[src/rtl/acc_cpu_core_if.sv]
// Load port of the accumulator CPU: valid/ready write channel into the
// instruction or data memory.
interface acc_cpu_core_if #(
    parameter int ADDR_W = 5
);
    localparam int INSTR_W = 3 + ADDR_W;

    logic               load_valid;
    logic               load_ready;
    logic               load_sel;
    logic [ADDR_W-1:0]  load_addr;
    logic [INSTR_W-1:0] load_data;

    modport master (
        output load_valid, load_sel, load_addr, load_data,
        input  load_ready
    );

    modport slave (
        input  load_valid, load_sel, load_addr, load_data,
        output load_ready
    );
endinterface

[src/rtl/acc_cpu_core.sv]
// Parametrised multi-cycle accumulator CPU with internal instruction/data
// memories, start/halt control, carry/zero flags and a retired counter.
//
// state  | meaning
// IDLE   | after reset; memories loadable, waiting for start
// FETCH  | ir <= imem[pc]
// EXEC   | execute ir, update pc/acc/dmem, count instruction
// HALTED | HLT executed; memories loadable, start reruns from pc 0
module acc_cpu_core #(
    parameter int DATA_W = 8,
    parameter int ADDR_W = 5,
    parameter int CNT_W  = 16
) (
    input  logic               clock,
    input  logic               reset,
    input  logic               start,
    acc_cpu_core_if.slave      ld,
    input  logic [ADDR_W-1:0]  dbg_addr,
    output logic [DATA_W-1:0]  dbg_data,
    output logic [ADDR_W-1:0]  pc,
    output logic [2+ADDR_W:0]  ir,
    output logic [DATA_W-1:0]  acc,
    output logic               carry,
    output logic               zero,
    output logic               busy,
    output logic               halted,
    output logic [CNT_W-1:0]   retired
);
    localparam int INSTR_W = 3 + ADDR_W;
    localparam int DEPTH   = 2 ** ADDR_W;

    localparam logic [2:0] OP_HLT = 3'b000;
    localparam logic [2:0] OP_SKZ = 3'b001;
    localparam logic [2:0] OP_ADD = 3'b010;
    localparam logic [2:0] OP_AND = 3'b011;
    localparam logic [2:0] OP_XOR = 3'b100;
    localparam logic [2:0] OP_LDA = 3'b101;
    localparam logic [2:0] OP_STO = 3'b110;
    localparam logic [2:0] OP_JMP = 3'b111;

    typedef enum logic [1:0] {IDLE, FETCH, EXEC, HALTED} state_t;

    state_t              state;
    logic                ready;
    logic [INSTR_W-1:0]  imem [DEPTH];
    logic [DATA_W-1:0]   dmem [DEPTH];
    logic [DATA_W-1:0]   load_word;
    logic                load_fire;
    logic [2:0]          opcode;
    logic [ADDR_W-1:0]   operand;
    logic [DATA_W-1:0]   mem_word;
    logic [DATA_W:0]     sum;

    generate
        if (DATA_W <= INSTR_W) begin : g_load_trunc
            assign load_word = ld.load_data[DATA_W-1:0];
        end else begin : g_load_ext
            assign load_word = {{(DATA_W-INSTR_W){1'b0}}, ld.load_data};
        end
    endgenerate

    assign ld.load_ready = ready;
    assign load_fire     = ld.load_valid && ready;
    assign opcode        = ir[INSTR_W-1:ADDR_W];
    assign operand       = ir[ADDR_W-1:0];
    assign mem_word      = dmem[operand];
    assign sum           = {1'b0, acc} + {1'b0, mem_word};
    assign zero          = (acc == '0);
    assign dbg_data      = dmem[dbg_addr];

    // Instruction memory keeps its contents across reset.
    always_ff @(posedge clock) begin
        if (load_fire && !ld.load_sel)
            imem[ld.load_addr] <= ld.load_data;
    end

    always_ff @(posedge clock or posedge reset) begin
        if (reset) begin
            state   <= IDLE;
            ready   <= 1'b1;
            busy    <= 1'b0;
            halted  <= 1'b0;
            pc      <= '0;
            ir      <= '0;
            acc     <= '0;
            carry   <= 1'b0;
            retired <= '0;
            for (int i = 0; i < DEPTH; i++)
                dmem[i] <= '0;
        end else begin
            if (load_fire && ld.load_sel)
                dmem[ld.load_addr] <= load_word;

            case (state)
                IDLE, HALTED: begin
                    // A load in the same cycle wins over start.
                    if (start && !load_fire) begin
                        state   <= FETCH;
                        pc      <= '0;
                        retired <= '0;
                        ready   <= 1'b0;
                        busy    <= 1'b1;
                        halted  <= 1'b0;
                    end
                end
                FETCH: begin
                    ir    <= imem[pc];
                    state <= EXEC;
                end
                EXEC: begin
                    if (retired != '1)
                        retired <= retired + 1'b1;
                    state <= FETCH;
                    pc    <= pc + 1'b1;
                    case (opcode)
                        OP_HLT: begin
                            pc     <= pc;
                            state  <= HALTED;
                            ready  <= 1'b1;
                            busy   <= 1'b0;
                            halted <= 1'b1;
                        end
                        OP_SKZ: pc <= pc + (zero ? ADDR_W'(2) : ADDR_W'(1));
                        OP_ADD: {carry, acc} <= sum;
                        OP_AND: acc <= acc & mem_word;
                        OP_XOR: acc <= acc ^ mem_word;
                        OP_LDA: acc <= mem_word;
                        OP_STO: dmem[operand] <= acc;
                        OP_JMP: pc <= operand;
                        default: ;
                    endcase
                end
                default: state <= IDLE;
            endcase
        end
    end
endmodule

[src/flat_wrapper.sv]
// flat-port wrapper written by rule: the top's interface ports become plain ports
module acc_cpu_core_flat 
#(
    parameter int DATA_W = 8,
    parameter int ADDR_W = 5,
    parameter int CNT_W  = 16
)
  (clock, reset, start, dbg_addr, dbg_data, pc, ir, acc, carry, zero, busy, halted, retired, ld_load_valid, ld_load_sel, ld_load_addr, ld_load_data, ld_load_ready);
  acc_cpu_core_if #(.ADDR_W(ADDR_W)) ld_i ();
  input  logic clock;
  input  logic reset;
  input  logic start;
  input  logic [ADDR_W-1:0] dbg_addr;
  output logic [DATA_W-1:0] dbg_data;
  output logic [ADDR_W-1:0] pc;
  output logic [2+ADDR_W:0] ir;
  output logic [DATA_W-1:0] acc;
  output logic carry;
  output logic zero;
  output logic busy;
  output logic halted;
  output logic [CNT_W-1:0] retired;
  input wire logic [$bits(ld_i.load_valid)-1:0] ld_load_valid;
  input wire logic [$bits(ld_i.load_sel)-1:0] ld_load_sel;
  input wire logic [$bits(ld_i.load_addr)-1:0] ld_load_addr;
  input wire logic [$bits(ld_i.load_data)-1:0] ld_load_data;
  output wire logic [$bits(ld_i.load_ready)-1:0] ld_load_ready;
  assign ld_i.load_valid = ld_load_valid;
  assign ld_i.load_sel = ld_load_sel;
  assign ld_i.load_addr = ld_load_addr;
  assign ld_i.load_data = ld_load_data;
  assign ld_load_ready = ld_i.load_ready;
  acc_cpu_core #(.DATA_W(DATA_W), .ADDR_W(ADDR_W), .CNT_W(CNT_W)) u_core (.clock(clock), .reset(reset), .start(start), .ld(ld_i), .dbg_addr(dbg_addr), .dbg_data(dbg_data), .pc(pc), .ir(ir), .acc(acc), .carry(carry), .zero(zero), .busy(busy), .halted(halted), .retired(retired));
endmodule
[config.mk]
export PLATFORM = asap7
export DESIGN_NAME = acc_cpu_core_flat
export DESIGN_NICKNAME = d
export VERILOG_FILES = /design/src/rtl/acc_cpu_core_if.sv /design/src/rtl/acc_cpu_core.sv /design/src/flat_wrapper.sv
export SDC_FILE = /design/constraint.sdc
export NUM_CORES = 1
export LEC_CHECK = 0
export BUFFER_PORTS_ARGS = -buffer_cell BUFx2_ASAP7_75t_R
export CORE_ASPECT_RATIO = 0.7
export CORE_MARGIN = 1
export CORE_UTILIZATION = 25
export CORNER = BC
export CTS_CLUSTER_SIZE = 12
export DETAILED_ROUTE_END_ITERATION = 10
export PLACE_DENSITY = 0.53
export SETUP_SLACK_MARGIN = 50.0
export SLEW_MARGIN = 25
export SYNTH_ARGS = -nofsm -noshare
export SYNTH_HDL_FRONTEND = slang
export SYNTH_SLANG_ARGS = --single-unit
export TNS_END_PERCENT = 30
[constraint.sdc]
# times in ps, capacitances in fF
create_clock -name clock -period 795 [get_ports clock]
set_input_delay 79.5 -clock clock [delete_from_list [all_inputs] [get_ports clock]]
set_output_delay 79.5 -clock clock [all_outputs]
set_load 0.5 [all_outputs]
=== Word level (Yosys, flattened, before mapping) ===
Memories as Yosys holds them, arrays and structs flattened. A register that Yosys moved wholly into a read port is not among the register bits.
Index checks and enable logic that the tools add are counted.

* Latch bits: 0
* Register bits: 291
* Memory bits (read-only): 0
* Input bits: 23
* Memories kept: 1
* RAM bits: 256
* Output and inout bits: 50
* Logic and storage cells: 123

* Muxes and demuxes: 34
* Equality and inequality tests: 15
* $mul: 0
* Shift operators: 0
* $lt $le $gt $ge: 5
* Reductions and logical operators: 19
* Add/subtract/negate cells: 4
* Bitwise logic cells: 5
* Div/mod/pow operators: 0

{| class="wikitable"
|+ Memory list
! name !! words !! width !! read ports !! clocked after Yosys merged registers in !! write ports !! RTL line !! RTL
|-
| u_core.imem || 32 || 8 || 1 || 1 || 1 || acc_cpu_core.sv:45 || <nowiki>logic [INSTR_W-1:0] imem [DEPTH];</nowiki>
|}

{| class="wikitable"
|+ Operator list
! cell !! count
|-
| 256-bit two-way mux || 3
|-
| 256-bit bitwise mux || 2
|-
| 8-bit binary-select mux with 5-bit select || 2
|-
| 8-bit demux with 5-bit select || 2
|-
| 8-bit two-way mux || 6
|-
| 16-bit two-way mux || 2
|-
| 16-bit one-hot mux with 2 select lines || 1
|-
| 8-bit one-hot mux with 4 select lines || 1
|-
| 6-bit greater-or-equal comparator (second input constant) || 3
|-
| 5-bit NOT with 6-bit output || 3
|-
| 16-bit by 1-bit adder with 16-bit output (second input constant) || 1
|-
| 16-bit != test (second input constant) || 1
|-
| 5-bit one-hot mux with 3 select lines || 1
|-
| 3-bit equality test (second input constant) || 4
|-
| 6-bit by 1-bit < comparator with 1-bit output (second input constant) || 2
|-
| 5-bit one-hot mux with 2 select lines || 1
|-
| 8-bit by 8-bit adder with 9-bit output || 1
|-
| 3-bit AND reduction || 3
|-
| 8-bit bitwise AND || 1
|-
| 8-bit logical NOT || 1
|-
| 8-bit bitwise XOR || 1
|-
| 3-bit by 2-bit equality test with 1-bit output (second input constant) || 2
|-
| 1-bit logical AND || 6
|-
| 1-bit two-way mux || 6
|-
| other kinds (18) || 26
|}

=== Longest topological paths before layout ===
Gate-level depths: netlist (run 1).

* Word-level depth: 10
* Depth in mapped cells: 16
* Mapped depth without buffers: 12

=== Worst setup path after synthesis (run 1) ===
Ideal clock, no wire load.

* Kind: register to register
* Start point: reg u_core.ir[1] (read register of u_core.imem)
* End point: reg u_core.acc[6]
* Path buffers: 4
* Required time: 780.0 ps
* Stages on the path, launching flop included: 17
* Library setup time: 15.0 ps
* Data arrival time: 334.5 ps
* Period minus slack after synthesis: 349.6 ps
* Slack: 445.4 ps
* Path through: DFFASRHQNx1 BUFx6f BUFx12f BUFx12f BUFx12f NOR2x1 AO21x1 AOI22x1 AND4x1 AND2x2 NOR2x1 FAx1 MAJx2 AOI211x1 OA21x2 OA211x2 NOR3x1

* Word-level cells in the longest chain between the ends: 6
* Elaborated cells between the ends (all ways): 8
* Those cells by class: add/sub: 1; mux: 4; bitwise: 3

{| class="wikitable"
|+ RTL lines
! what !! RTL line !! RTL
|-
| from (decl) || acc_cpu_core.sv:21 || <nowiki>output logic [2+ADDR_W:0] ir,</nowiki>
|-
| 5-bit NOT with 6-bit output (implied by the code) (*) || acc_cpu_core.sv:66 || <nowiki>assign mem_word = dmem[operand];</nowiki>
|-
| 8-bit binary-select mux with 5-bit select (*) || acc_cpu_core.sv:66 ||
|-
| 8-bit two-way mux (implied by the code) (*) (2 in a row) || acc_cpu_core.sv:66 ||
|-
| 8-bit by 8-bit adder with 9-bit output (tied with other cells) || acc_cpu_core.sv:67 || <nowiki>assign sum = {1'b0, acc} + {1'b0, mem_word};</nowiki>
|-
| 8-bit one-hot mux with 4 select lines (*) || acc_cpu_core.sv:115 || <nowiki>case (opcode)</nowiki>
|-
| to (signal assigned) || acc_cpu_core.sv:124 || <nowiki>OP_ADD: {carry, acc} <= sum;</nowiki>
|-
| to (signal assigned) || acc_cpu_core.sv:125 || <nowiki>OP_AND: acc <= acc & mem_word;</nowiki>
|-
| to (signal assigned) || acc_cpu_core.sv:126 || <nowiki>OP_XOR: acc <= acc ^ mem_word;</nowiki>
|-
| to (decl) || acc_cpu_core.sv:22 || <nowiki>output logic [DATA_W-1:0] acc,</nowiki>
|}

Mark *: on every way between the ends. The rest lies on a longest branch, timed or not. The select of a mux whose other input is x is not followed.
A chain may end at the register's enable or synchronous reset.

=== Worst setup path in the final report (run 1) ===
* Start point: in dbg_addr[0]
* End point: out dbg_data[7]

* Word-level cells in the longest chain between the ends: 4

{| class="wikitable"
|+ RTL lines
! what !! RTL line !! RTL
|-
| from (decl) || flat_wrapper.sv:13 || <nowiki>input logic [ADDR_W-1:0] dbg_addr;</nowiki>
|-
| 5-bit NOT with 6-bit output (implied by the code) || acc_cpu_core.sv:69 || <nowiki>assign dbg_data = dmem[dbg_addr];</nowiki>
|-
| 8-bit binary-select mux with 5-bit select || acc_cpu_core.sv:69 ||
|-
| 8-bit two-way mux (implied by the code) (2 in a row) || acc_cpu_core.sv:69 ||
|-
| to (decl) || flat_wrapper.sv:14 || <nowiki>output logic [DATA_W-1:0] dbg_data;</nowiki>
|}

Every way passes these cells. The select of a mux whose other input is x is not followed.

==> qor.yml, run 1 <==
stdcell_count: 4581
htreeDepth: 2
path_max_fanout: 65
viasPerCell: 8.69
port_buffers: 72
core_um2: 2000
dieArea_um2: 2210
ant_nets: 0
async_reset_ff_share_pct: 53.9
total_power_w: 0.00589
syn_area_um2: 505
hpwl_um: 10700
yosys_warnings: 1
netlist_instances: 4043
hold_violations: 0
max_freq_mhz: 1910
setup-tns-final_ps: 0
cts_resized: 0
status: "complete, no violations"
min_path_type: "primary input to asynchronous set/reset pin"
maxCapViolCount: 0
wirelength_um: 16300
synth_cell_type_count: 42
clkTransAtPathRegs_ps: 10
synth.largest_area_cell: "DFFASRHQNx1"
dieHeight_um: 39.6
numCtsBuffers: 52
clockPowerShare_pct: 22.4
synth_common_cells: "NAND2x1, OA211x2, AO21x1"
synth.area.top_cells: "DFFASRHQNx1, DFFHQNx1, OA211x2"
drc_errors: 0
routedWlPerCell_um: 3.56
max-vdd-ir-drop_mv: 4.01
route.m3.wl_um: 6950
place.gp.congestion: 0.608
holdBufCountCts: 0
dr_wl_m4_um: 2120
p_seq_share_pct: 32.0
dr.pass1.iters: 4
finalMaxSlewViolations: 0
ys_seq_area_share_pct: 37.2
cts_buffer_depth: 3
synthToLayoutAreaGrowth_pct: 6.46
cts_tree: "built"
worst_slew_pin_slew_ps: 259
p_leak_nw: 343
num_rows: 138
netSwitchingPower_w: 0.00226
hold_slack_ps: 20.5
drt-m2-wl_um: 6980
grt_max_degree: 131
critPathKind: "primary input to output port"
initial_core_util_pct: 25.2
grt_pass1_wl_um: 22400
start_kind: "primary input"
root_buffer: "BUFx16f"
relSlewSlack_pct: 19.0
fin_crit_sh_pct: 65.8
r2r_slack_ps: 273
vias: 39800
crit_arrival_ps: 444
worst_clock_skew_ps: 13.1
p_int_w: 0.00363
rsz0062_at_grt: "no"
grt_pass1_vias: 31800
clock_sinks: 555
nets: 4181
num_io_pins: 73
avgSynthCellArea_um2: 0.125
drtIter0Drc: 1334
ys.flop_type: "DFFASRHQNx1"
worst_r2r_path_depth: 13
synth_top_area_share_pct: 22.5
drive_above_1_share_pct: 22.0
dp.cells: 4514
fin_crit_ps: 523
finalSetupViolCount: 0
die_w_um: 55.7
synth_seq_cells: 555
placed_cell_area_um2: 512
combPwrFrac_pct: 45.6
gr-total-overflow: 0
yosysMostFrequentCell: "NAND2x1"
cts.repair_timing.setup_buffer_count: 0
cp.required_ps: 716
final_area_um2: 537
swShare_pct: 38.4
worstSkewPairLatency_ps: 80
grt_usage_pct: 8.52
diodes: 0
cellPowerDensity_nw_per_um2: 11000
endpoint_kind: "output port"
-- layer usage --
layer  vias up  GRT usage (%)  share of wire [%]
M1       13700              -                  -
M2       22900           22.6                 43
M3        2887           14.9                 43
M4         229           3.60                 13
M5           9          0.952                1.6
M6           0              0              0.031
M7           -              0                  0
-- placed cells by master (no fill, tap or decap), types with 2 or more instances in the layout --
cell,synthesis,final
AND2x2,95,95
AND3x1,107,107
AND4x1,18,18
AND5x1,3,3
AO211x2,2,2
AO21x1,369,369
AO221x1,5,5
AO22x1,4,4
AO32x1,35,35
AOI211x1,2,2
AOI21x1,259,259
AOI22x1,14,14
BUFx16f,0,10
BUFx2,325,77
BUFx24,0,48
BUFx3,8,21
BUFx6f,7,13
DFFASRHQNx1,299,299
DFFHQNx1,256,256
INVx1,346,345
INVx2,2,2
INVx8,0,2
MAJx2,3,3
NAND2x1,671,671
NOR2x1,339,339
OA211x2,559,559
OA21x2,61,61
OA22x2,2,2
OAI21x1,28,28
OR2x2,10,10
OR3x1,170,170
OR4x1,16,16
OR5x1,2,2
TIEHIx1,1,299
XNOR2x1,2,2
XNOR2x2,6,6
-- cell type report --
| type | instances | area [um^2] |
|---|---|---|
| Timing Repair Buffer | 112 | 10.8 |
| Inverter | 348 | 15.3 |
| Clock inverter | 3 | 0.642 |
| Sequential cell | 555 | 188 |
| Fill cell | 8770 | 1460 |
| Tap cell | 416 | 12.1 |
| Multi-Input combinational cell | 2789 | 274 |
| Clock buffer | 59 | 23.0 |
| Tie cell | 299 | 13.1 |
-- final timing paths --
path / start / endpoint
setup / recovery: dbg_addr[0] / dbg_data[7]
hold / removal: reset / u_core.dmem[18]
setup reg to reg: u_core.ir[1] / u_core.acc[6]
hold reg to reg: u_core.state[1] / u_core.state[0]
max in group asynchronous: reset / u_core.dmem[193]
min in group clock: u_core.state[1] / u_core.state[0]
-- kinds of logic after synthesis --
group / Yosys count / synth area share [%]
XOR/XNOR: 8 / 0.260
buffers and inverters: 698 / 8.40
adder cells (fa/ha/maj): 4 / 0.118
other: 1 / 0.00867
AND/OR/NAND/NOR: 1434 / 25.0
AO/OA/AOI/OAI: 1343 / 29.0
flip-flops: 555 / 37.2
-- power by group through the flow --
stage	Combinational (W)	Sequential [W]	Clock, W
5_1_grt	0.00278	0.00190	0.00136
4_1_cts	0.00264	0.00188	0.00133
2_1_floorplan	0.00238	0.00178	0
3_3_place_gp	0.00263	0.00190	0
3_5_place_dp	0.00263	0.00190	0
6_report	0.00269	0.00189	0.00132
-- state kept, by name, indices dropped and copies added, names as in the netlist --
name / flops
u_core.ir: 8
u_core.state: 2
u_core.ld.load_ready: 1
u_core.busy: 1
u_core.carry: 1
u_core.imem: 256
u_core.halted: 1
u_core.dmem: 256
u_core.retired: 16
u_core.acc: 8
u_core.pc: 5
-- stage by stage --
step                setup WS (ps)  utilization, %
floorplan                     325               -
global placement              290            25.6
detailed placement            294            25.6
CTS                           293            26.8
global route                  270            26.9
finish                        272            26.9
-- worst max-delay path, cell delays in order --
cell	delay [ps]
BUFx2	62
INVx1	68
BUFx3	50
OA211x2	48
OR3x1	21
OA211x2	26
OR3x1	22
OA21x2	15
BUFx2	14
Power figures use the tool's default switching activity.
==> run 2: changes to the inputs <==
PLACE_DENSITY = 0.52   (was 0.53)
clock period = 525 ps   (was 795 ps; I/O delays follow)
==> run 2 against run 1 <==
Die area is the same; utilization is 0.19 points higher; global-route usage is 0.075 points higher; clock power up 55%; critical path depth is 3 higher; sequential cell count unchanged; hold slack worse by 13 ps; non-clock buffer count rose by 21; clock skew fell by 3.6 ps; combinational power increased by 51%; sequential share of layout area decreased by 0.25 points; critical endpoint is now u_core.acc[6].
==> qor.yml, run 2 (synthesized netlist as in run 1, its figures left out) <==
finalSetupViolCount: 0  # unchanged
dieArea_um2: 2210  # unchanged
cts_resized: 0  # unchanged
cpPeakStageDelay_ps: 81  # +13 ps
ant_nets: 0  # unchanged
cts_tree: "built"
status: "complete, no violations"
clkTransAtPathRegs_ps: 12  # +2 ps
worst_clock_skew_ps: 9.56  # -3.59 ps
cts_buffer_depth: 3  # unchanged
wirelength_um: 16500  # +1.2%
drive_above_1_share_pct: 22.6  # +0.58 points
grt_pass1_vias: 31500  # -1.1%
relSlewSlack_pct: 23.4  # +4.5 points
gr-total-overflow: 0  # unchanged
r2r_end: "u_core.acc[6]"
dieHeight_um: 39.6  # unchanged
top_regs: "u_core.dmem: 256 flops, u_core.imem: 256 flops, u_core.retired: 16 flops"
clock_sinks: 555  # unchanged
start_kind: "flop"
routedWlPerCell_um: 3.58  # +0.49%
rsz0062_at_grt: "no"
crit_buf_inv: 2  # -2
crit_arrival_ps: 476  # +32 ps
cp.required_ps: 583  # -132 ps
worst_r2r_path_depth: 12  # -1
critical_path.top_delay_family: "compound AO/OA/AOI/OAI gates"
hpwl_um: 11000  # +2.4%
drc_errors: 0  # unchanged
slowest_stage: "DFFASRHQNx1"
fin_crit_sh_pct: 79.5
initial_core_util_pct: 25.2  # unchanged
path_max_fanout: 22  # -66%
hold_slack_ps: 7.88  # -12.6 ps
endpoint_kind: "flop"
worstPathCellList: "INVx1 > BUFx3 > OA211x2 > OAI21x1 > AND4x2 > NAND2x1 > FAx1 > MAJx2 > AOI211x1 > OA21x2 > OA211x2 > NOR3x1"
crit_top_cell: "OA211x2"
grt_usage_pct: 8.59  # +0.075 points
synthToLayoutAreaGrowth_pct: 7.21
num_io_pins: 73  # unchanged
min_path_type: "primary input to asynchronous set/reset pin"
nFillCells: 8794  # +0.27%
grt_pass1_wl_um: 22600  # +0.60%
port_buffers: 72  # unchanged
diodes: 0  # unchanged
vias: 40300  # +1.2%
worst_slew_pin_slew_ps: 245  # -14.3 ps
setup-tns-final_ps: 0  # unchanged
core_um2: 2000  # unchanged
worstSkewPairLatency_ps: 80  # about the same
htreeDepth: 2  # unchanged
root_buffer: "BUFx16f"
drtIter0Drc: 1154  # -13%
layout_commonest_cell: "NAND2x1"
r2r_slack_ps: 108  # -165 ps
finalMaxSlewViolations: 0  # unchanged
p_leak_nw: 345  # +0.52%
numCtsBuffers: 52  # unchanged
grt_max_degree: 132  # +0.76%
max-vdd-ir-drop_mv: 6.26  # +56%
die_w_um: 55.7  # unchanged
final_cell_mix: "NAND2x1, OA211x2, AO21x1"
dr.pass1.iters: 6  # +2
nets: 4202  # +0.50%
hold_violations: 0  # unchanged
maxCapViolCount: 0  # unchanged
max_freq_mhz: 2400
viasPerCell: 8.74  # +0.52%
num_rows: 138  # unchanged
critPathKind: "flop to flop"
place.gp.congestion: 0.602  # -0.97%
cellPowerDensity_nw_per_um2: 16500  # +51%
fin_crit_ps: 417
r2r_start: "u_core.ir[0]"
==> run 2: cell count changes in the layout (fill, tap and decap cells not counted), moves of 2 or more <==
| cell | change |
|---|---|
| CKINVDCx16 | +2 |
| BUFx6f | +6 |
| BUFx2 | +14 |
| BUFx3 | +11 |
| INVx8 | -2 |
==> run 2: layout make-up <==
class / count / area [um^2] / area share, %
Timing Repair Buffer: 133 / 13.2 / 2.44
Clock inverter: 4 / 1.78 / 0.329
Sequential cell: 555 / 188 / 34.7
Multi-Input combinational cell: 2789 / 274 / 50.7
Tap cell: 416 / 12.1 / 2.24
Inverter: 348 / 15.3 / 2.83
Clock buffer: 68 / 23.3 / 4.31
Tie cell: 299 / 13.1 / 2.42
==> run 2: per-layer routing <==
| layer | routed length, um | vias to the layer above | global-route usage, % |
|---|---|---|---|
| M7 | 0 | - | 0 |
| M6 | 10 | 0 | 0 |
| M5 | 288 | 6 | 1.10 |
| M4 | 2180 | 203 | 3.45 |
| M3 | 6620 | 3019 | 14.0 |
| M2 | 7400 | 23300 | 24.0 |
| M1 | - | 13800 | - |
==> run 2: how the worst max path moves through the flow <==
stage,startpoint,end,slack (ps),depth (start not counted)
2_1_floorplan,reset,u_core.ld.load_ready,82,1
3_3_place_gp,u_core.ir[1],u_core.acc[6],111,13
3_5_place_dp,u_core.ir[1],u_core.acc[6],97,13
4_1_cts,u_core.ir[1],u_core.acc[6],90,13
5_1_grt,u_core.ir[1],u_core.acc[6],95,11
6_report,u_core.ir[0],u_core.acc[6],108,12
==> run 2: through the flow <==
step	setup WS, ps	cells	util, %	cell area (um^2)	total power [W]
detailed placement	97.0	4530	25.7	514	0.00686
finish	108	4612	27.1	541	0.00894
CTS	90.2	4604	27.0	539	0.00890
global route	95.0	4612	27.1	541	0.00917
global placement	111	4530	25.7	514	0.00686
floorplan	82.3	4341	-	518	0.00629
==> run 2: timing repair <==
action                     CTS  global route
hold endpoints to repair     2            23
setup buffers                0             1
setup endpoints to repair    0             2
hold buffers                 2             2
==> run 2: tightest hold or removal path, stage by stage <==
cell,delay [ps]
BUFx2,10
BUFx2,12
BUFx2,16
INVx6,11
==> run 2: where the power goes <==
group          switching [W]  total (W)  leakage [nW]  internal (W)
logic                0.00220    0.00405           250       0.00185
clock network       0.000701    0.00204          24.8       0.00134
registers           0.000537    0.00284          71.0       0.00230
